The PDK used here is IHP SG13G2 with a modified .lib file: the timing, capacitance and power values were changed, while the .lef, .gds and wire RC files are unchanged. All results below are for the modified .lib, and differ from what the original PDK gives.

**src/rtl/vcfg_sequencer.sv**
```systemverilog
// vcfg_sequencer: RVV vsetvli/vsetivli/vsetvl sequencer owning vtype/vl.
// A changed vtype waits for the vector backend to drain; an unchanged vtype commits at once.
module vcfg_sequencer #(
    parameter int VLEN = 4096,
    parameter int ELEN = 64
) (
    input  logic                   clk_i,
    input  logic                   rst_i,
    input  logic                   req_valid_i,
    output logic                   req_ready_o,
    input  logic [31:0]            instr_i,
    input  logic [63:0]            rs1_i,
    input  logic [63:0]            rs2_i,
    input  logic                   vec_busy_i,
    output logic                   resp_valid_o,
    input  logic                   resp_ready_i,
    output logic [63:0]            resp_result_o,
    output logic                   resp_illegal_o,
    output logic [11:0]            vtype_o,
    output logic [$clog2(VLEN):0]  vl_o,
    output logic                   cfg_commit_o
);
    localparam int VLW = $clog2(VLEN) + 1;
    localparam logic [2:0] MAX_VSEW = 3'($clog2(ELEN) - 3);

    typedef enum logic [1:0] {IDLE, DRAIN, RESP} state_e;

    state_e         state_q;
    logic           req_ready_q, resp_valid_q, resp_illegal_q, cfg_commit_q;
    logic [63:0]    resp_result_q;
    logic [11:0]    vtype_q;
    logic [VLW-1:0] vl_q;
    logic [10:0]    src_q;
    logic           bad_q;
    logic [63:0]    avl_q;

    logic           is_vli, is_ivli, is_vl, legal, bad_d;
    logic [10:0]    src_d;
    logic [63:0]    avl_d;
    logic           vill;
    logic [63:0]    vlmax_base, vlmax;
    logic [11:0]    vtype_d;
    logic [VLW-1:0] vl_d;
    logic           unused_rs2;

    assign unused_rs2 = rs2_i[63];

    // The AVL is resolved at capture; vl_o cannot move while a request is in flight.
    always_comb begin
        is_vli  = ~instr_i[31];
        is_ivli = instr_i[31:30] == 2'b11;
        is_vl   = instr_i[31:25] == 7'b1000000;
        legal   = instr_i[6:0] == 7'b1010111 && instr_i[14:12] == 3'b111 && (is_vli || is_ivli || is_vl);
        src_d   = is_vli ? instr_i[30:20] : is_ivli ? {1'b0, instr_i[29:20]} : rs2_i[10:0];
        bad_d   = is_vl && |rs2_i[62:11];
        avl_d   = is_ivli ? 64'(instr_i[19:15]) : |instr_i[19:15] ? rs1_i :
                  |instr_i[11:7] ? '1 : 64'(vl_q);
    end

    always_comb begin
        vill       = bad_q || src_q[2:0] == 3'b100 || src_q[5:3] > MAX_VSEW || src_q[10:9] == 2'b11;
        vlmax_base = 64'(VLEN) >> ({1'b0, src_q[5:3]} + 4'd3);
        vlmax      = src_q[2] ? vlmax_base >> (4'd8 - {1'b0, src_q[2:0]}) : vlmax_base << src_q[1:0];
        vtype_d    = vill ? 12'h800 : {1'b0, src_q};
        vl_d       = vill ? '0 : avl_q < vlmax ? VLW'(avl_q) : VLW'(vlmax);
    end

    always_ff @(posedge clk_i or posedge rst_i) begin
        if (rst_i) begin
            state_q        <= IDLE;
            req_ready_q    <= 1'b1;
            resp_valid_q   <= 1'b0;
            resp_illegal_q <= 1'b0;
            resp_result_q  <= '0;
            cfg_commit_q   <= 1'b0;
            vtype_q        <= 12'h800;
            vl_q           <= '0;
            src_q          <= '0;
            bad_q          <= 1'b0;
            avl_q          <= '0;
        end else begin
            cfg_commit_q <= 1'b0;
            case (state_q)
                IDLE: if (req_valid_i && req_ready_q) begin
                    src_q       <= src_d;
                    bad_q       <= bad_d;
                    avl_q       <= avl_d;
                    req_ready_q <= 1'b0;
                    if (legal) begin
                        state_q <= DRAIN;
                    end else begin
                        state_q        <= RESP;
                        resp_valid_q   <= 1'b1;
                        resp_illegal_q <= 1'b1;
                        resp_result_q  <= '0;
                    end
                end
                DRAIN: if (vtype_d == vtype_q || !vec_busy_i) begin
                    vtype_q        <= vtype_d;
                    vl_q           <= vl_d;
                    cfg_commit_q   <= 1'b1;
                    resp_valid_q   <= 1'b1;
                    resp_illegal_q <= 1'b0;
                    resp_result_q  <= 64'(vl_d);
                    state_q        <= RESP;
                end
                RESP: if (resp_ready_i) begin
                    resp_valid_q <= 1'b0;
                    req_ready_q  <= 1'b1;
                    state_q      <= IDLE;
                end
                default: begin
                    state_q     <= IDLE;
                    req_ready_q <= 1'b1;
                end
            endcase
        end
    end

    assign req_ready_o    = req_ready_q;
    assign resp_valid_o   = resp_valid_q;
    assign resp_illegal_o = resp_illegal_q;
    assign resp_result_o  = resp_result_q;
    assign cfg_commit_o   = cfg_commit_q;
    assign vtype_o        = vtype_q;
    assign vl_o           = vl_q;
endmodule

```
**config.mk**
```make
export PLATFORM = ihp-sg13g2
export DESIGN_NAME = vcfg_sequencer
export DESIGN_NICKNAME = d
export VERILOG_FILES = /design/src/rtl/vcfg_sequencer.sv
export SDC_FILE = /design/constraint.sdc
export NUM_CORES = 1
export LEC_CHECK = 0
export ABC_AREA = 1
export BUFFER_PORTS_ARGS = -buffer_cell sg13g2_buf_2
export CELL_PAD_IN_SITES_DETAIL_PLACEMENT = 0
export CELL_PAD_IN_SITES_GLOBAL_PLACEMENT = 1
export CORE_MARGIN = 20
export CORE_UTILIZATION = 23
export DETAILED_ROUTE_END_ITERATION = 10
export LIB_FILES = /design/modified/sg13g2_stdcell_typ_1p20V_25C.lib
export PLACE_DENSITY = 0.48
export RECOVER_POWER = 50
export REMOVE_ABC_BUFFERS = 1
export SLEW_MARGIN = 40
export SYNTH_ARGS = -nofsm -noshare
export SYNTH_HDL_FRONTEND = slang
export SYNTH_SLANG_ARGS = --single-unit
```
**constraint.sdc**
```tcl
create_clock -name clk_i -period 5.8 [get_ports clk_i]
set_clock_uncertainty 0.15 [all_clocks]
set_input_delay 0 -clock clk_i [delete_from_list [all_inputs] [get_ports clk_i]]
set_output_delay 0 -clock clk_i [all_outputs]
set_load 0.02 [all_outputs]
```
**ihp-sg13g2_excerpts/config.mk**
```make
# Some lines of ihp-sg13g2/config.mk
# The design's config.mk overrides what is set with ?=.
export DONT_USE_CELLS += \
sg13g2_lgcp_1 \
sg13g2_sighold \
sg13g2_slgcp_1 \
sg13g2_dfrbp_2
export IO_PLACER_V ?= Metal2
export IO_PLACER_H ?= Metal3
export MIN_ROUTING_LAYER    ?= Metal2
export MAX_ROUTING_LAYER    ?= Metal5
```
**ihp-sg13g2_excerpts/tech.lef**
```lef
# Some lines of ihp-sg13g2/lef/sg13g2_tech.lef
LAYER Metal1
  TYPE ROUTING ;
  DIRECTION HORIZONTAL ;
  PITCH 0.42 ;
  WIDTH 0.16 ;
END Metal1
LAYER Metal2
  TYPE ROUTING ;
  DIRECTION VERTICAL ;
  PITCH 0.48 ;
  WIDTH 0.20 ;
END Metal2
LAYER Metal3
  TYPE ROUTING ;
  DIRECTION HORIZONTAL ;
  PITCH 0.42 ;
  WIDTH 0.20 ;
END Metal3
LAYER Metal4
  TYPE ROUTING ;
  DIRECTION VERTICAL ;
  PITCH 0.48 ;
  WIDTH 0.20 ;
END Metal4
LAYER Metal5
  TYPE ROUTING ;
  DIRECTION HORIZONTAL ;
  PITCH 0.42 ;
  WIDTH 0.20 ;
END Metal5
# Some lines of ihp-sg13g2/lef/sg13g2_stdcell.lef
SITE CoreSite
  CLASS CORE ;
  SIZE 0.48 BY 3.78 ;
END CoreSite
```
**ihp-sg13g2_excerpts/setRC.tcl**
```tcl
# Some lines of ihp-sg13g2/setRC.tcl
# Resistance in kohm and capacitance in pF, per um of wire. Final timing uses extracted values instead.
set_layer_rc -layer Metal2 -resistance 2.53519E-03 -capacitance 1.69121E-04
set_layer_rc -layer Metal3 -resistance 1.54329E-03 -capacitance 1.82832E-04
set_layer_rc -layer Metal4 -resistance 6.31424E-04 -capacitance 1.66454E-04
set_layer_rc -layer Metal5 -resistance 6.84051E-04 -capacitance 8.57431E-05
set_wire_rc -signal -resistance 2.07259E-03 -capacitance 1.73072E-04
set_wire_rc -clock -resistance 2.48603E-03 -capacitance 1.44812E-04
```
**ihp-sg13g2_excerpts/modified/cells.lib**
```liberty
/* Modified .lib (not the original IHP SG13G2 values) */
/* An excerpt, not the whole library; the values are the modified ones that the flow read. It holds,
   for a selection of cell families, the type with the most total area after synthesis of the first
   run. It also covers part of the worst setup path after synthesis of the first run. Some of that
   path's arcs have their delay table, with only the index points near the path's slews and loads.
   Further tables are examples, with their first few index points only. Everything else is left out.
   */
/* /design/modified/sg13g2_stdcell_typ_1p20V_25C.lib (modified) */
library (sg13g2_stdcell_typ_1p20V_25C) {
  delay_model : table_lookup;
  capacitive_load_unit (1,pf);
  leakage_power_unit : "1pW";
  time_unit : "1ns";
  voltage_unit : "1V";
  nom_voltage : 1.2;
  power_lut_template (POWER_7x7ds1) {
    variable_1 : input_transition_time;
    variable_2 : total_output_net_capacitance;
  }
  lu_table_template (TIMING_DELAY_7x7ds1) {
    variable_1 : input_net_transition;
    variable_2 : total_output_net_capacitance;
  }
  power_lut_template (passive_POWER_7x1ds1) {
    variable_1 : input_transition_time;
  }
  cell (sg13g2_a21oi_1) {
    area : 9.072;
    cell_leakage_power : 107.608;
    pin (Y) {
      direction : "output";
      function : "!((A1*A2)+B1)";
      timing () {
        related_pin : "A1";
        timing_sense : negative_unate;
        timing_type : combinational;
        cell_rise (TIMING_DELAY_7x7ds1) {
          index_1 ("0.0186, 0.0966");
          index_2 ("0.001, 0.0234");
          values ( \
            "0.045972, 0.175129", \
            "0.0711948, 0.206939" \
          );
        }
      }
      internal_power () {
        related_pin : "B1";
        rise_power (POWER_7x7ds1) {
          index_1 ("0.0186, 0.0966, 0.174");
          index_2 ("0.001, 0.0234");
          values ( \
            "0.00377017, 0.0045224", \
            "0.00367024, 0.00410402", \
            "0.00392914, 0.00397532" \
          );
        }
      }
    }
    pin (A1) {
      direction : "input";
      capacitance : 0.00298378;
    }
    pin (A2) {
      direction : "input";
      capacitance : 0.003019;
    }
    pin (B1) {
      direction : "input";
      capacitance : 0.00284951;
    }
  }
  cell (sg13g2_and4_1) {
    area : 14.5152;
    cell_leakage_power : 97.2218;
    pin (X) {
      direction : "output";
      function : "(A*B*C*D)";
      timing () {
        related_pin : "A";
        timing_sense : positive_unate;
        timing_type : combinational;
        cell_rise (TIMING_DELAY_7x7ds1) {
          index_1 ("0.0186, 0.0966");
          index_2 ("0.001, 0.0234");
          values ( \
            "0.190018, 0.328405", \
            "0.240246, 0.37978" \
          );
        }
      }
    }
    pin (A) {
      direction : "input";
      capacitance : 0.00282003;
    }
    pin (B) {
      direction : "input";
      capacitance : 0.00296999;
    }
    pin (C) {
      direction : "input";
      capacitance : 0.00296452;
    }
    pin (D) {
      direction : "input";
      capacitance : 0.00297399;
    }
  }
  cell (sg13g2_buf_1) {
    area : 7.2576;
    cell_leakage_power : 63.9839;
    pin (X) {
      direction : "output";
      function : "A";
    }
    pin (A) {
      direction : "input";
      capacitance : 0.00190125;
    }
  }
  cell (sg13g2_buf_4) {
    area : 14.5152;
    pin (X) {
      direction : "output";
      function : "A";
      timing () {
        related_pin : "A";
        timing_sense : positive_unate;
        timing_type : combinational;
        cell_fall (TIMING_DELAY_7x7ds1) {
          index_1 ("0.0186, 0.0966");
          index_2 ("0.001, 0.0936");
          values ( \
            "0.0643179, 0.130445", \
            "0.10284, 0.170007" \
          );
        }
      }
    }
    pin (A) {
      direction : "input";
      capacitance : 0.00310981;
    }
  }
  cell (sg13g2_dfrbpq_1) {
    area : 48.9888;
    cell_leakage_power : 413.518;
    pin (Q) {
      direction : "output";
      function : "IQ";
      timing () {
        related_pin : "CLK";
        timing_sense : non_unate;
        timing_type : rising_edge;
        cell_fall (TIMING_DELAY_7x7ds1) {
          index_1 ("0.0186, 0.0966");
          index_2 ("0.001, 0.0234, 0.039");
          values ( \
            "0.157371, 0.2133, 0.248606", \
            "0.195732, 0.25179, 0.287235" \
          );
        }
      }
    }
    pin (CLK) {
      direction : "input";
      capacitance : 0.00293586;
      internal_power () {
        rise_power (passive_POWER_7x1ds1) {
          index_1 ("0.0186, 0.0966, 0.174");
          values ( \
            "0.0108259, 0.0104473, 0.0104732" \
          );
        }
      }
    }
    pin (D) {
      direction : "input";
      capacitance : 0.0015048;
    }
    pin (RESET_B) {
      direction : "input";
      capacitance : 0.00539186;
    }
    ff (IQ,IQN) {
      clear : "RESET_B'";
      clocked_on : "CLK";
      next_state : "D";
    }
  }
  cell (sg13g2_inv_1) {
    area : 5.4432;
    cell_leakage_power : 56.7029;
    pin (Y) {
      direction : "output";
      function : "!(A)";
      timing () {
        related_pin : "A";
        timing_sense : negative_unate;
        timing_type : combinational;
        cell_rise (TIMING_DELAY_7x7ds1) {
          index_1 ("0.0186, 0.0966");
          index_2 ("0.001, 0.0234");
          values ( \
            "0.0201534, 0.083199", \
            "0.0390367, 0.124831" \
          );
        }
      }
    }
    pin (A) {
      direction : "input";
      capacitance : 0.00223661;
    }
  }
  cell (sg13g2_nand2_1) {
    area : 7.2576;
    cell_leakage_power : 75.5584;
    pin (Y) {
      direction : "output";
      function : "!(A*B)";
      internal_power () {
        related_pin : "B";
        rise_power (POWER_7x7ds1) {
          index_1 ("0.0186, 0.0966, 0.174");
          index_2 ("0.001, 0.0234, 0.039");
          values ( \
            "0.00328004, 0.00352812, 0.00348662", \
            "0.00302352, 0.00329922, 0.00330796", \
            "0.00321914, 0.00319553, 0.00325793" \
          );
        }
      }
    }
    pin (A) {
      direction : "input";
      capacitance : 0.00274163;
    }
    pin (B) {
      direction : "input";
      capacitance : 0.00282921;
    }
  }
  cell (sg13g2_nand2_2) {
    area : 10.8864;
    pin (Y) {
      direction : "output";
      function : "!(A*B)";
      timing () {
        related_pin : "B";
        timing_sense : negative_unate;
        timing_type : combinational;
        cell_rise (TIMING_DELAY_7x7ds1) {
          index_1 ("0.0186, 0.0966, 0.174");
          index_2 ("0.001, 0.0468");
          values ( \
            "0.0287969, 0.10568", \
            "0.0570641, 0.1562", \
            "0.0716033, 0.196614" \
          );
        }
      }
    }
    pin (A) {
      direction : "input";
      capacitance : 0.00531204;
    }
    pin (B) {
      direction : "input";
      capacitance : 0.00542747;
    }
  }
  cell (sg13g2_nor2b_1) {
    area : 9.072;
    cell_leakage_power : 87.2729;
    pin (Y) {
      direction : "output";
      function : "!(A+!B_N)";
    }
    pin (A) {
      direction : "input";
      capacitance : 0.00236802;
    }
    pin (B_N) {
      direction : "input";
      capacitance : 0.0018354;
    }
  }
  cell (sg13g2_nor4_2) {
    area : 21.7728;
    pin (Y) {
      direction : "output";
      function : "!(A+B+C+D)";
      timing () {
        related_pin : "D";
        timing_sense : negative_unate;
        timing_type : combinational;
        cell_rise (TIMING_DELAY_7x7ds1) {
          index_1 ("0.0966, 0.174, 0.3294");
          index_2 ("0.001, 0.0468");
          values ( \
            "0.109037, 0.460569", \
            "0.131557, 0.494973", \
            "0.163055, 0.567491" \
          );
        }
      }
    }
    pin (A) {
      direction : "input";
      capacitance : 0.00466469;
    }
    pin (B) {
      direction : "input";
      capacitance : 0.0046309;
    }
    pin (C) {
      direction : "input";
      capacitance : 0.00459437;
    }
    pin (D) {
      direction : "input";
      capacitance : 0.00448252;
    }
  }
  cell (sg13g2_o21ai_1) {
    area : 9.072;
    cell_leakage_power : 127.906;
    pin (Y) {
      direction : "output";
      function : "!((A1+A2)*B1)";
      timing () {
        related_pin : "A1";
        timing_sense : negative_unate;
        timing_type : combinational;
        cell_rise (TIMING_DELAY_7x7ds1) {
          index_1 ("0.0186, 0.0966, 0.174");
          index_2 ("0.001, 0.0234");
          values ( \
            "0.0942465, 0.315314", \
            "0.134441, 0.361005", \
            "0.160576, 0.400109" \
          );
        }
      }
    }
    pin (A1) {
      direction : "input";
      capacitance : 0.00384357;
    }
    pin (A2) {
      direction : "input";
      capacitance : 0.00380828;
    }
    pin (B1) {
      direction : "input";
      capacitance : 0.00365898;
    }
  }
  cell (sg13g2_or4_1) {
    area : 14.5152;
    cell_leakage_power : 78.1887;
    pin (X) {
      direction : "output";
      function : "(A+B+C+D)";
      timing () {
        related_pin : "A";
        timing_sense : positive_unate;
        timing_type : combinational;
        cell_rise (TIMING_DELAY_7x7ds1) {
          index_1 ("0.0186, 0.0966, 0.174");
          index_2 ("0.001, 0.0234, 0.039");
          values ( \
            "0.125643, 0.255175, 0.337359", \
            "0.205772, 0.335019, 0.417231", \
            "0.261142, 0.392687, 0.474599" \
          );
        }
      }
    }
    pin (A) {
      direction : "input";
      capacitance : 0.00263961;
    }
    pin (B) {
      direction : "input";
      capacitance : 0.00254709;
    }
    pin (C) {
      direction : "input";
      capacitance : 0.00251368;
    }
    pin (D) {
      direction : "input";
      capacitance : 0.00242994;
    }
  }
  cell (sg13g2_tielo) {
    area : 7.2576;
    cell_leakage_power : 44.543;
    pin (L_LO) {
      direction : "output";
      function : "0";
    }
  }
  cell (sg13g2_xnor2_1) {
    area : 14.5152;
    cell_leakage_power : 122.703;
    pin (Y) {
      direction : "output";
      function : "!(A^B)";
      timing () {
        related_pin : "B";
        timing_sense : non_unate;
        timing_type : combinational;
        cell_rise (TIMING_DELAY_7x7ds1) {
          index_1 ("0.0186, 0.0966");
          index_2 ("0.001, 0.0234");
          values ( \
            "0.0853234, 0.32618", \
            "0.136545, 0.391364" \
          );
        }
      }
    }
    pin (A) {
      direction : "input";
      capacitance : 0.00444121;
    }
    pin (B) {
      direction : "input";
      capacitance : 0.00401976;
    }
  }
}
```
(results with the modified .lib)
# The excerpt's cells in the synthesized netlist of the first run
# cell n total_area_um2
set synth_cells_by_type {}
lappend synth_cells_by_type {dfrbpq_1 119 5829.7}
lappend synth_cells_by_type {nand2_1 161 1168.5}
lappend synth_cells_by_type {a21oi_1 93 843.7}
lappend synth_cells_by_type {buf_1 90 653.2}
lappend synth_cells_by_type {nor2b_1 58 526.2}
lappend synth_cells_by_type {o21ai_1 53 480.8}
lappend synth_cells_by_type {inv_1 78 424.6}
lappend synth_cells_by_type {nand2_2 18 196.0}
lappend synth_cells_by_type {xnor2_1 9 130.6}
lappend synth_cells_by_type {buf_4 4 58.1}
lappend synth_cells_by_type {nor4_2 2 43.5}
lappend synth_cells_by_type {or4_1 2 29.0}
lappend synth_cells_by_type {and4_1 1 14.5}
lappend synth_cells_by_type {tielo 1 7.3}
lappend synth_cells_by_type {{other types (16)} 250 2597.8}
lappend synth_cells_by_type {total 939 13003.4}

# Cell delays on the worst setup path before layout of the first run
# No wires, ideal clock.
dict set report synth_launch {
  path_kind {flip-flop to flip-flop}
  launch_clock_arrival_ns 0.0000
}
# cell pins edge_in_out input_transition_ns fanout load_pF cell_delay_ns t_out_ns
set synth_arcs {}
lappend synth_arcs {dfrbpq_1 {CLK to Q} {rise to fall} 0.0000 1 0.0071 0.1634 0.1634}
lappend synth_arcs {buf_8 {A to X} {fall to fall} 0.0326 7 0.0261 0.0809 0.2443}
lappend synth_arcs {nor2_2 {A to Y} {fall to rise} 0.0266 3 0.0121 0.0948 0.3391}
lappend synth_arcs {nand2_1 {A to Y} {rise to fall} 0.0924 2 0.0074 0.0978 0.4369}
lappend synth_arcs {nand2_2 {B to Y} {fall to rise} 0.0768 1 0.0032 0.0545 0.4914}
lappend synth_arcs {buf_4 {A to X} {rise to rise} 0.0370 10 0.0284 0.1063 0.5977}
lappend synth_arcs {nor2_2 {B to Y} {rise to fall} 0.0472 2 0.0065 0.0445 0.6422}
lappend synth_arcs {xnor2_1 {B to Y} {fall to rise} 0.0315 1 0.0030 0.1150 0.7572}
lappend synth_arcs {nand4_1 {B to Y} {rise to fall} 0.1160 1 0.0043 0.1516 0.9087}
lappend synth_arcs {nor4_2 {D to Y} {fall to rise} 0.1114 1 0.0028 0.1271 1.0358}
lappend synth_arcs {nand2_1 {A to Y} {rise to fall} 0.1212 1 0.0052 0.0932 1.1290}
lappend synth_arcs {nand2_2 {A to Y} {fall to rise} 0.0698 2 0.0084 0.0536 1.1826}
lappend synth_arcs {nand2b_1 {B to Y} {rise to fall} 0.0432 2 0.0079 0.0885 1.2712}
lappend synth_arcs {nand2_2 {A to Y} {fall to rise} 0.0720 3 0.0109 0.0598 1.3309}
lappend synth_arcs {nand2_2 {A to Y} {rise to fall} 0.0536 7 0.0192 0.0945 1.4254}
lappend synth_arcs {buf_4 {A to X} {fall to fall} 0.0860 10 0.0273 0.1166 1.5421}
lappend synth_arcs {nand2_1 {A to Y} {fall to rise} 0.0386 1 0.0029 0.0400 1.5820}
lappend synth_arcs {nand2_1 {B to Y} {rise to fall} 0.0439 1 0.0015 0.0530 1.6350}
dict set report synth_capture {
  arrival_ns 1.6350
  t_required_ns 5.5243
  path_slack_ns 3.8893
}

(results with the modified .lib)
==> results.md, run 1 <==
* Net count, final at 1,506
* Final setup viols at 0
* Synth Instances at roughly 940
* Vias in the first global route at 7,904
* Routed vias/inst at approximately 5.3
* LEAKAGE at 1860 nW
* Psw at between 0.0008 and 0.0009 W
* Rel. slew slack at 76.6%
* Core area at 55,700 um2
* Worst EP required at 5.88 ns
* Effective utilization at floorplan at 23.4%
* Tapcell count at 0
* Via Count at 7,077
* TNS Setup at 0 ns
* Die width at 278 um
* Max Freq at roughly 330 MHz
* Failing checks: fanout limit
* Die footprint at 77,200 um2
* Int Pwr at about 0.0036 W
* Design area at 18,400 um2
* Largest net degree at the start of global routing at 17
* Syn. warnings at 1
* Nature of the critical path endpoint: flop
* Area Overhead vs Synth at 41.5%
* GRT Resource Usage Total at 6.41%
* Register area share after synthesis at 44.8%
* Share of layout cells above drive strength 1 at 20.2%
* Htree depth at 5
* Post-synth cell types at 30
* GRT Metal4 Usage at 0.145%
* Place WS at 2.70 ns
* Rows at 62
* Crit Path Category: reg -> reg
* Post-Route WL at between 30,000 and 40,000 um
* Max-fanout violation count at 1
* Final antenna-violating net count at 0
* Worst Max-Slew Pin Slew at 0.585 ns
* PnR worst setup slack at ~2.7 ns
* Port bufs at 204
* Total clock sinks at 119
* Hold Violations, Final at 0
* Routing usage on Metal2 at 16.2%
* Share of the cycle needed by the critical path after routing at approximately 53%
* Maximum buffer depth of the clock tree at 3
* Sequential share of power at 32.9%
* Maxcap violations at 0
* Busiest layer in global routing: Metal2
* N_diodes at 0
* Synthesized area at 13,000 um2
* CTS tree: done
* Cell Area, Placed at 14,900 um2
* Tot Pwr at 0.00449 W
* Clk pwr share at 41.2%
* CTS buffer count at 49
* Avg Cell Area, Syn at 13.8 um2
* Net Sw Frac at between 10% and 20%
* Worst vdd ir at between 7 and 8 mV
* Worst skew pair latency at 0.35 ns
* Worst Hold Class: in -> reg
* Reg clk slew, reported paths at around 0.030 ns
* Placer Congestion at ~0.52
* Arr. time, crit path at 3.16 ns
* I/O pin cnt at 258
* PwrDens at about 240 nW/um2
* Height of the chip at 278 um
* Crit path time final at 3.07 ns
* Routed wire length per instance at 27.8 um
* Root buffer cell: buf_8
* RSZ-0062 raised after global routing: false
* Slew Viols, Final at 0
* Starting DRC count in detailed routing at roughly 230
* Finished Core Util at 33.0%
* Status: finished, violations left
* Crit path max fanout at 7
* First drt pass iteration count at 4
* First-pass GRT wire length at 56,200 um
* Logic pwr share at roughly a quarter
* Metal3 usage at 9.98%
* DRC errors left at 0
* Overflow after GRT at 0
* Yosys reg bits at between 100 and 150
* CTS-repair resized insts at 0
* Initial antenna violation count at 0
* HPWL Detailed at 30,400 um
* Setup crit start kind: flop
[state kept, by name (all words and copies together) (netlist names)]
register / cells
avl_q: 64
bad_q: 1
cfg_commit_o: 1
req_ready_o: 1
resp_illegal_o: 1
resp_result_o: 13
resp_valid_o: 1
src_q: 11
state_q: 2
vl_o: 13
vtype_o: 11
[cell usage after synthesis]
master	count	area share (%)
nor2_1	48	2.7
xnor2_1	9	1.0
nor2_2	15	1.3
nor4_1	24	2.0
nor4_2	2	0.33
a21o_1	43	4.2
buf_1	90	5.0
nand2b_1	10	0.70
and4_1	1	0.11
a22oi_1	11	0.92
nand4_1	14	1.2
tielo	1	0.056
buf_4	4	0.45
nand2b_2	1	0.11
buf_2	4	0.28
nand2_1	161	9.0
a21oi_2	9	1.0
o21ai_1	53	3.7
or4_1	2	0.22
dfrbpq_1	119	45
buf_8	6	1.1
nand2_2	18	1.5
nand3_1	46	3.2
xor2_1	2	0.22
a21oi_1	93	6.5
nor3_1	10	0.70
nor2b_1	58	4.0
inv_1	78	3.3
inv_2	6	0.33
nand3b_1	1	0.098
[logic make-up after synthesis]
kind of cell / Yosys count / share of synthesized area [%]
AOI/OAI and AO/OA: 209 / 16.3
xor gates and xnor gates: 11 / 1.23
buffers and inverters: 188 / 10.4
DFF: 119 / 44.8
other: 1 / 0.0558
and+or+nand+nor: 411 / 27.1
[area by class of cell]
type	instances	area, um2
Clock buffer	58	1630
Fill cell	3786	37300
Inverter	84	468
Multi-Input combinational cell	631	5810
Sequential cell	119	5830
Tie cell	52	377
Timing Repair Buffer	404	4280
[power by group through the flow]
stage                     combinational, W  sequential, W  clock (W)
after floorplan                   0.000735        0.00147          0
final                              0.00116        0.00148    0.00185
after global routing               0.00129        0.00150    0.00192
after global placement             0.00102        0.00149          0
after detailed placement           0.00101        0.00149          0
after CTS                          0.00118        0.00148    0.00187
[worst paths after layout]
kind,startpoint,end,slack [ns],cells after the start
max reg2reg,src_q[1]$_DFFE_PP0P_,state_q[0]$_DFFE_PP0P_,2.73,16
min in group asynchronous,rst_i,avl_q[33]$_DFFE_PP0P_,0.17,3
min,req_valid_i,avl_q[3]$_DFFE_PP0P_,0.03,5
max,src_q[1]$_DFFE_PP0P_,state_q[0]$_DFFE_PP0P_,2.73,16
min reg2reg,resp_illegal_o$_DFFE_PP0P_,resp_illegal_o$_DFFE_PP0P_,0.14,2
max in group asynchronous,rst_i,vl_o[5]$_DFFE_PP0P_,3.85,9
[per-stage QoR]
| stage | instances | hold WS [ns] |
|---|---|---|
| floorplan | 886 | -0.0359 |
| global placement | 1174 | 0.0458 |
| detailed placement | 1174 | 0.0427 |
| CTS | 1348 | 0.0226 |
| global route | 1348 | 0.0710 |
| finish | 1348 | 0.0301 |
[what timing repair did]
item | 4_1_cts | 5_1_grt
hold buffers | 116 | 0
setup buffers | 0 | 0
endpoints found under the hold margin | 93 | 0
[placed cells by master (no fill, tap or decap), types with 6 or more instances in the layout]
cell type,synthesis,routed
a21o_1,43,43
a21oi_1,93,93
a21oi_2,9,9
a22oi_1,11,11
buf_1,90,125
buf_16,0,16
buf_2,4,163
buf_4,4,9
buf_8,6,33
dfrbpq_1,119,119
dlygate4sd3_1,0,116
inv_1,78,78
inv_2,6,6
nand2_1,161,161
nand2_2,18,18
nand2b_1,10,10
nand3_1,46,46
nand4_1,14,14
nor2_1,48,48
nor2_2,15,15
nor2b_1,58,58
nor3_1,10,10
nor4_1,24,24
o21ai_1,53,53
tielo,1,52
xnor2_1,9,9
[layer usage]
metal   up-vias  wire (um)
Metal4        0        672
Metal1     3897          -
Metal2     3114      20900
Metal5        -          0
Metal3       66      15800
[critical path, stage by stage, from the launching register on]
cell	delay, ns
dfrbpq_1	0.28
nor2_2	0.13
nand2_1	0.09
nand2_2	0.18
buf_1	0.19
inv_1	0.16
nand2_1	0.12
xnor2_1	0.20
nor3_1	0.14
nand2_1	0.13
nand2_2	0.07
nand2b_1	0.11
nand2_2	0.07
nand3_1	0.09
dlygate4sd3_1	0.41
nand2_1	0.04
dlygate4sd3_1	0.37
No activity file was read; power rests on OpenSTA's default activity.
==> inputs of run 2 (changes only) <==
Clock period 5.8 ns to 3.18 ns, I/O delays scaled along.
(results with the modified .lib)
==> results.md, run 2 (synthesis results as in run 1) <==
* Tapcell count at 0 (unchanged)
* Effective utilization at floorplan at 23.4% (unchanged)
* Net Sw Frac at 19.9% (-0.021 points)
* Share of layout cells above drive strength 1 at 20.5% (+0.35 points)
* R2R setup slack at 0.26 ns (-2.47 ns)
* Clk pwr share at 41.0% (-0.2 points)
* Nature of the critical path endpoint: flop
* Htree depth at 5 (unchanged)
* CTS buffer count at 49 (unchanged)
* HPWL Detailed at 30,600 um (+0.60%)
* Initial antenna violation count at 0 (unchanged)
* LEAKAGE at 1850 nW (-0.67%)
* Maximum buffer depth of the clock tree at 3 (unchanged)
* CP Launch Point: instr_i[25]
* Int Pwr at 0.00659 W (+83%)
* Routed vias/inst at 5.23 (-0.35%)
* Biggest register: avl_q
* Max-fanout violation count at 1 (unchanged)
* First-pass GRT wire length at 56,300 um (about the same)
* Via Count at 7,110 (+0.47%)
* Post-Route WL at 37,400 um (about the same)
* Vias in the first global route at 8,044 (+1.8%)
* Crit path max fanout at 2 (-5)
* Max Freq at 340 MHz
* Crit path time final at 2.94 ns
* GRT Resource Usage Total at 6.41% (about the same)
* R2R cell count at 14 (-2)
* Height of the chip at 278 um (unchanged)
* CTS tree: done
* WHS at 0.0498 ns (+0.0197 ns)
* Logic pwr share at 26.2% (+0.3 points)
* Largest net degree at the start of global routing at 17 (unchanged)
* Maxcap violations at 0 (unchanged)
* Sequential share of power at 32.8% (about the same)
* PwrDens at 445 nW/um2 (+82%)
* RR Startpoint: src_q[2]$_DFFE_PP0P_
* Net count, final at 1,517 (+0.73%)
* I/O pin cnt at 258 (unchanged)
* Failing checks: fanout limit
* Rel. slew slack at 76.4% (-0.21 points)
* Root buffer cell: buf_8
* Core area at 55,700 um2 (unchanged)
* Most frequent cells in the layout: buf_2, nand2_1, buf_1
* Routed wire length per instance at 27.5 um (-0.83%)
* RSZ-0062 raised after global routing: false
* Worst EP required at 3.26 ns (-2.62 ns)
* Worst skew pair latency at 0.36 ns (about the same)
* Worst setup endpoint: state_q[0]$_DFFE_PP0P_
* Worst Hold Class: in -> reg
* Total clock sinks at 119 (unchanged)
* Placer Congestion at 0.519 (+0.23%)
* R2R Path End: state_q[0]$_DFFE_PP0P_
* Die width at 278 um (unchanged)
* Max reg flops at 64 (unchanged)
* Port bufs at 204 (unchanged)
* Area Overhead vs Synth at 42.3%
* Slew Viols, Final at 0 (unchanged)
* Share of the cycle needed by the critical path after routing at 92.4%
* Arr. time, crit path at 3.02 ns (-0.14 ns)
* Reg clk slew, reported paths at 0.03 ns (about the same)
* Worst Max-Slew Pin Slew at 0.591 ns (+0.00529 ns)
* DRC errors left at 0 (unchanged)
* Die footprint at 77,200 um2 (unchanged)
* HP Start: instr_i[1]
* Crit Path Category: in -> reg
* Rows at 62 (unchanged)
* Fin cells at 1,359 (+0.82%)
* Commonest non-fill, non-tap cell in the layout: buf_2
* Final setup viols at 0 (unchanged)
* Hold Violations, Final at 0 (unchanged)
* Status: finished, violations left
* Overflow after GRT at 0 (unchanged)
* Worst vdd ir at 23.4 mV (+200%)
* First drt pass iteration count at 4 (unchanged)
* Final antenna-violating net count at 0 (unchanged)
* Setup crit start kind: primary input
* Placed cells at 1,180 (+0.51%)
* Starting DRC count in detailed routing at 225 (-3.0%)
* N_diodes at 0 (unchanged)
* Psw at 0.00164 W (+83%)
-- run 2: worst max-delay path: stages --
cell	delay [ns]
dlygate4sd3_1	0.37
buf_2	0.08
nor3_1	0.09
dlygate4sd3_1	0.40
nand3_1	0.07
dlygate4sd3_1	0.41
inv_1	0.06
nor2_1	0.08
nor4_2	0.14
dlygate4sd3_1	0.43
nand3_1	0.09
dlygate4sd3_1	0.40
nand2_1	0.03
dlygate4sd3_1	0.37
-- run 2: how the worst min path moves through the flow --
stage                                     endpoint  depth (start not counted)  slack, ns
after floorplan               src_q[0]$_DFFE_PP0P_                          2      -0.04
after global placement        src_q[7]$_DFFE_PP0P_                          3       0.04
after detailed placement      src_q[4]$_DFFE_PP0P_                          3       0.04
after CTS                  req_ready_o$_DFFE_PP1P_                          5       0.03
after global routing       req_ready_o$_DFFE_PP1P_                          5       0.07
final                     resp_valid_o$_DFFE_PP0P_                          6       0.05
-- run 2: routing by layer --
metal	up-vias	global-route usage (%)	part of all wire [%]	wire (um)
Metal3	70	10.2	43	16200
Metal5	-	0	0	0
Metal2	3121	15.9	55	20400
Metal1	3919	-	-	-
Metal4	0	0.129	2.2	825
-- run 2: area by class of cell --
type	count	area (um2)
Timing Repair Buffer	415	4380
Tie cell	52	377
Multi-Input combinational cell	631	5820
Inverter	84	468
Fill cell	3822	37200
Clock buffer	58	1630
Sequential cell	119	5830
-- run 2: what timing repair did --
action                                  4_1_cts  5_1_grt
hold buffers                                117        0
endpoints found under the setup margin        0        1
setup buffers                                 0        4
gates resized for setup                       0        1
hold endpoints to repair                     85        0
-- run 2: per-stage QoR --
| stage | setup WS [ns] | setup TNS [ns] | utilization (%) | power [W] | instance area [um2] |
|---|---|---|---|---|---|
| 2_1_floorplan | -1.29 | -59.57 | - | 0.00403 | 12500 |
| 3_3_place_gp | 0.458 | 0 | 26.9 | 0.00459 | 15000 |
| 3_5_place_dp | 0.434 | 0 | 26.9 | 0.00458 | 15000 |
| 4_1_cts | 0.186 | 0 | 33.3 | 0.00828 | 18500 |
| 5_1_grt | 0.00170 | 0 | 33.2 | 0.00861 | 18500 |
| 6_report | 0.241 | 0 | 33.2 | 0.00823 | 18500 |
-- run 2: power by group through the flow --
stage          Clock (W)  Combinational (W)  Sequential [W]
2_1_floorplan          0            0.00134         0.00269
3_3_place_gp           0            0.00187         0.00272
3_5_place_dp           0            0.00186         0.00272
4_1_cts          0.00340            0.00217         0.00271
5_1_grt          0.00349            0.00239         0.00274
6_report         0.00337            0.00215         0.00270
==> inputs of run 3 (changes only) <==
Settings changed: CORE_UTILIZATION 23 to 35, PLACE_DENSITY 0.48 to 0.7.
Clock period 3.18 ns to 2.9 ns, I/O delays scaled along.
(results with the modified .lib)
==> results.md, run 3 (synthesis results as in run 1) <==
* Core area at 36,400 um2 (-35%)
* Slew Viols, Final at 0 (unchanged)
* Post-Route WL at 34,300 um (-8.2%)
* CTS buffer count at 49 (unchanged)
* HPWL Detailed at 27,300 um (-11%)
* I/O pin cnt at 258 (unchanged)
* Die width at 233 um (-16%)
* WP buf/inv at 7 (-1)
* Nature of the critical path endpoint: flop
* Worst EP required at 2.98 ns (-0.28 ns)
* Metal3 WL at 14,700 um (-9.2%)
* Htree depth at 5 (unchanged)
* Worst Max-Slew Pin Slew at 0.579 ns (-0.0113 ns)
* WHS at 0.0127 ns (-0.0370 ns)
* PwrDens at 487 nW/um2 (+9.6%)
* Crit path time final at 2.74 ns
* Share of layout cells above drive strength 1 at 20.2% (-0.29 points)
* Worst vdd ir at 15.0 mV (-36%)
* CTS-repair resized insts at 0 (unchanged)
* Cells along the critical path: dlygate4sd3_1 -> buf_2 -> nor3_1 -> dlygate4sd3_1 -> nand3_1 -> dlygate4sd3_1 -> inv_1 -> nor2_1 -> nor4_1 -> dlygate4sd3_1 -> nand3_1 -> dlygate4sd3_1 -> nand2_1
* Total clock sinks at 119 (unchanged)
* Placer Congestion at 0.551 (+6.2%)
* Finished Core Util at 50.6% (+17 points)
* Largest net degree at the start of global routing at 17 (unchanged)
* Max reg flops at 64 (unchanged)
* First-pass GRT wire length at 52,200 um (-7.2%)
* Height of the chip at 233 um (-16%)
* Worst skew pair latency at 0.36 ns (about the same)
* Initial antenna violation count at 0 (unchanged)
* Arr. time, crit path at 2.82 ns (-0.20 ns)
* Tapcell count at 0 (unchanged)
* Crit Path Category: in -> reg
* Overflow after GRT at 0 (unchanged)
* Area Overhead vs Synth at 41.5%
* Port bufs at 204 (unchanged)
* Die footprint at 54,200 um2 (-30%)
* Most frequent cells in the layout: buf_2, nand2_1, buf_1
* Routed wire length per instance at 25.4 um (-7.5%)
* Final setup viols at 0 (unchanged)
* Net count, final at 1,507 (-0.66%)
* Setup crit start kind: primary input
* Share of the cycle needed by the critical path after routing at between 90% and 100%
* Biggest register: avl_q
* Status: finished, violations left
* Crit path max fanout at 2 (unchanged)
* Starting DRC count in detailed routing at 293 (+30%)
* Place WS at 0.345 ns (-0.0889 ns)
* CP top delay family: buffers and inverters
* Reg clk slew, reported paths at 0.02 ns (about the same)
* CTS tree: done
* Final antenna-violating net count at 0 (unchanged)
* DRC errors left at 0 (unchanged)
* Failing checks: fanout limit
* Maximum buffer depth of the clock tree at 3 (unchanged)
* Vias in the first global route at 7,732 (-3.9%)
* WL Metal4 at 522 um (-37%)
* Rel. slew slack at 76.9% (+0.45 points)
* First drt pass iteration count at 5 (+1)
* RSZ-0062 raised after global routing: false
* Max-fanout violation count at 1 (unchanged)
* Tot Pwr at 0.00897 W (+8.9%)
* N_diodes at 0 (unchanged)
* GRT Resource Usage Total at 8.38% (+2.0 points)
* Commonest non-fill, non-tap cell in the layout: buf_2
* Max Freq at 365 MHz
* Hold Violations, Final at 0 (unchanged)
* Maxcap violations at 0 (unchanged)
* Effective utilization at floorplan at 35.7% (+12 points)
* Rows at 50 (-19%)
* Wl on Metal2 at 19,100 um (-6.3%)
* PnR worst setup slack at 0.162 ns (-0.0798 ns)
* Via Count at 7,142 (+0.45%)
* Routed vias/inst at 5.29 (+1.2%)
* CP peak stage delay at 0.47 ns (+0.04 ns)
* Most frequent CP cell: dlygate4sd3_1
* Slowest-stage cell, CP: dlygate4sd3_1
* Root buffer cell: buf_8
* LEAKAGE at 940 nW (-49%)
* Worst Hold Class: in -> reg
[run 3: cell types whose count changed in the layout (fill, tap and decap cells not counted)]
| cell | change |
|---|---|
| buf_2 | -5 |
| nor4_2 | -1 |
| buf_1 | -3 |
| nor4_1 | +1 |
| dlygate4sd3_1 | -2 |
[run 3: path summary, 6_finish.rpt]
path                       cells past startpoint                  startpoint                          to  slack (ns)
min                                            5                 instr_i[11]        avl_q[9]$_DFFE_PP0P_        0.01
max                                           13                 instr_i[29]      state_q[0]$_DFFE_PP0P_        0.16
min reg2reg                                    2  resp_illegal_o$_DFFE_PP0P_  resp_illegal_o$_DFFE_PP0P_        0.14
min in group asynchronous                      4                       rst_i       avl_q[35]$_DFFE_PP0P_        0.37
max in group asynchronous                      6                       rst_i         vl_o[7]$_DFFE_PP0P_        1.54
max reg2reg                                   14        src_q[1]$_DFFE_PP0P_      state_q[1]$_DFFE_PP0P_        0.31
[run 3: power by group]
part           internal [W]  switching, W
Combinational       0.00134      0.000976
Sequential          0.00281      0.000160
Clock               0.00306      0.000620
Total               0.00721       0.00176
[run 3: cell type report]
cell class / instances / area (um2)
fillers: 2215 / 18000
flip-flops and latches: 119 / 5830
multi-input cells: 631 / 5810
repair buffers: 405 / 4280
clock buffers: 58 / 1630
inverters: 84 / 468
tie cells: 52 / 377
[run 3: per-layer routing]
layer	part of all wire [%]	GRT usage, %	vias up
Metal4	1.5	0	2
Metal1	-	-	3902
Metal2	56	21.4	3161
Metal5	0.017	0	-
Metal3	43	13.0	77
[run 3: timing repair]
action                    in CTS  in global routing
hold endpoints to repair      97                  0
hold buffers                 115                  0
setup buffers                  0                  0
[run 3: tightest hold or removal path: stages]
cell     delay, ns
buf_2         0.05
nor2b_1       0.08
buf_1         0.17
a21oi_1       0.09
a21o_1        0.06
[run 3: stage by stage]
step	area [um2]	setup TNS, ns	cells
final	18400	0	1349
after CTS	18500	0	1349
after global routing	18400	0	1349
after detailed placement	15000	0	1176
after global placement	15000	0	1176
after floorplan	12500	-77.77	886
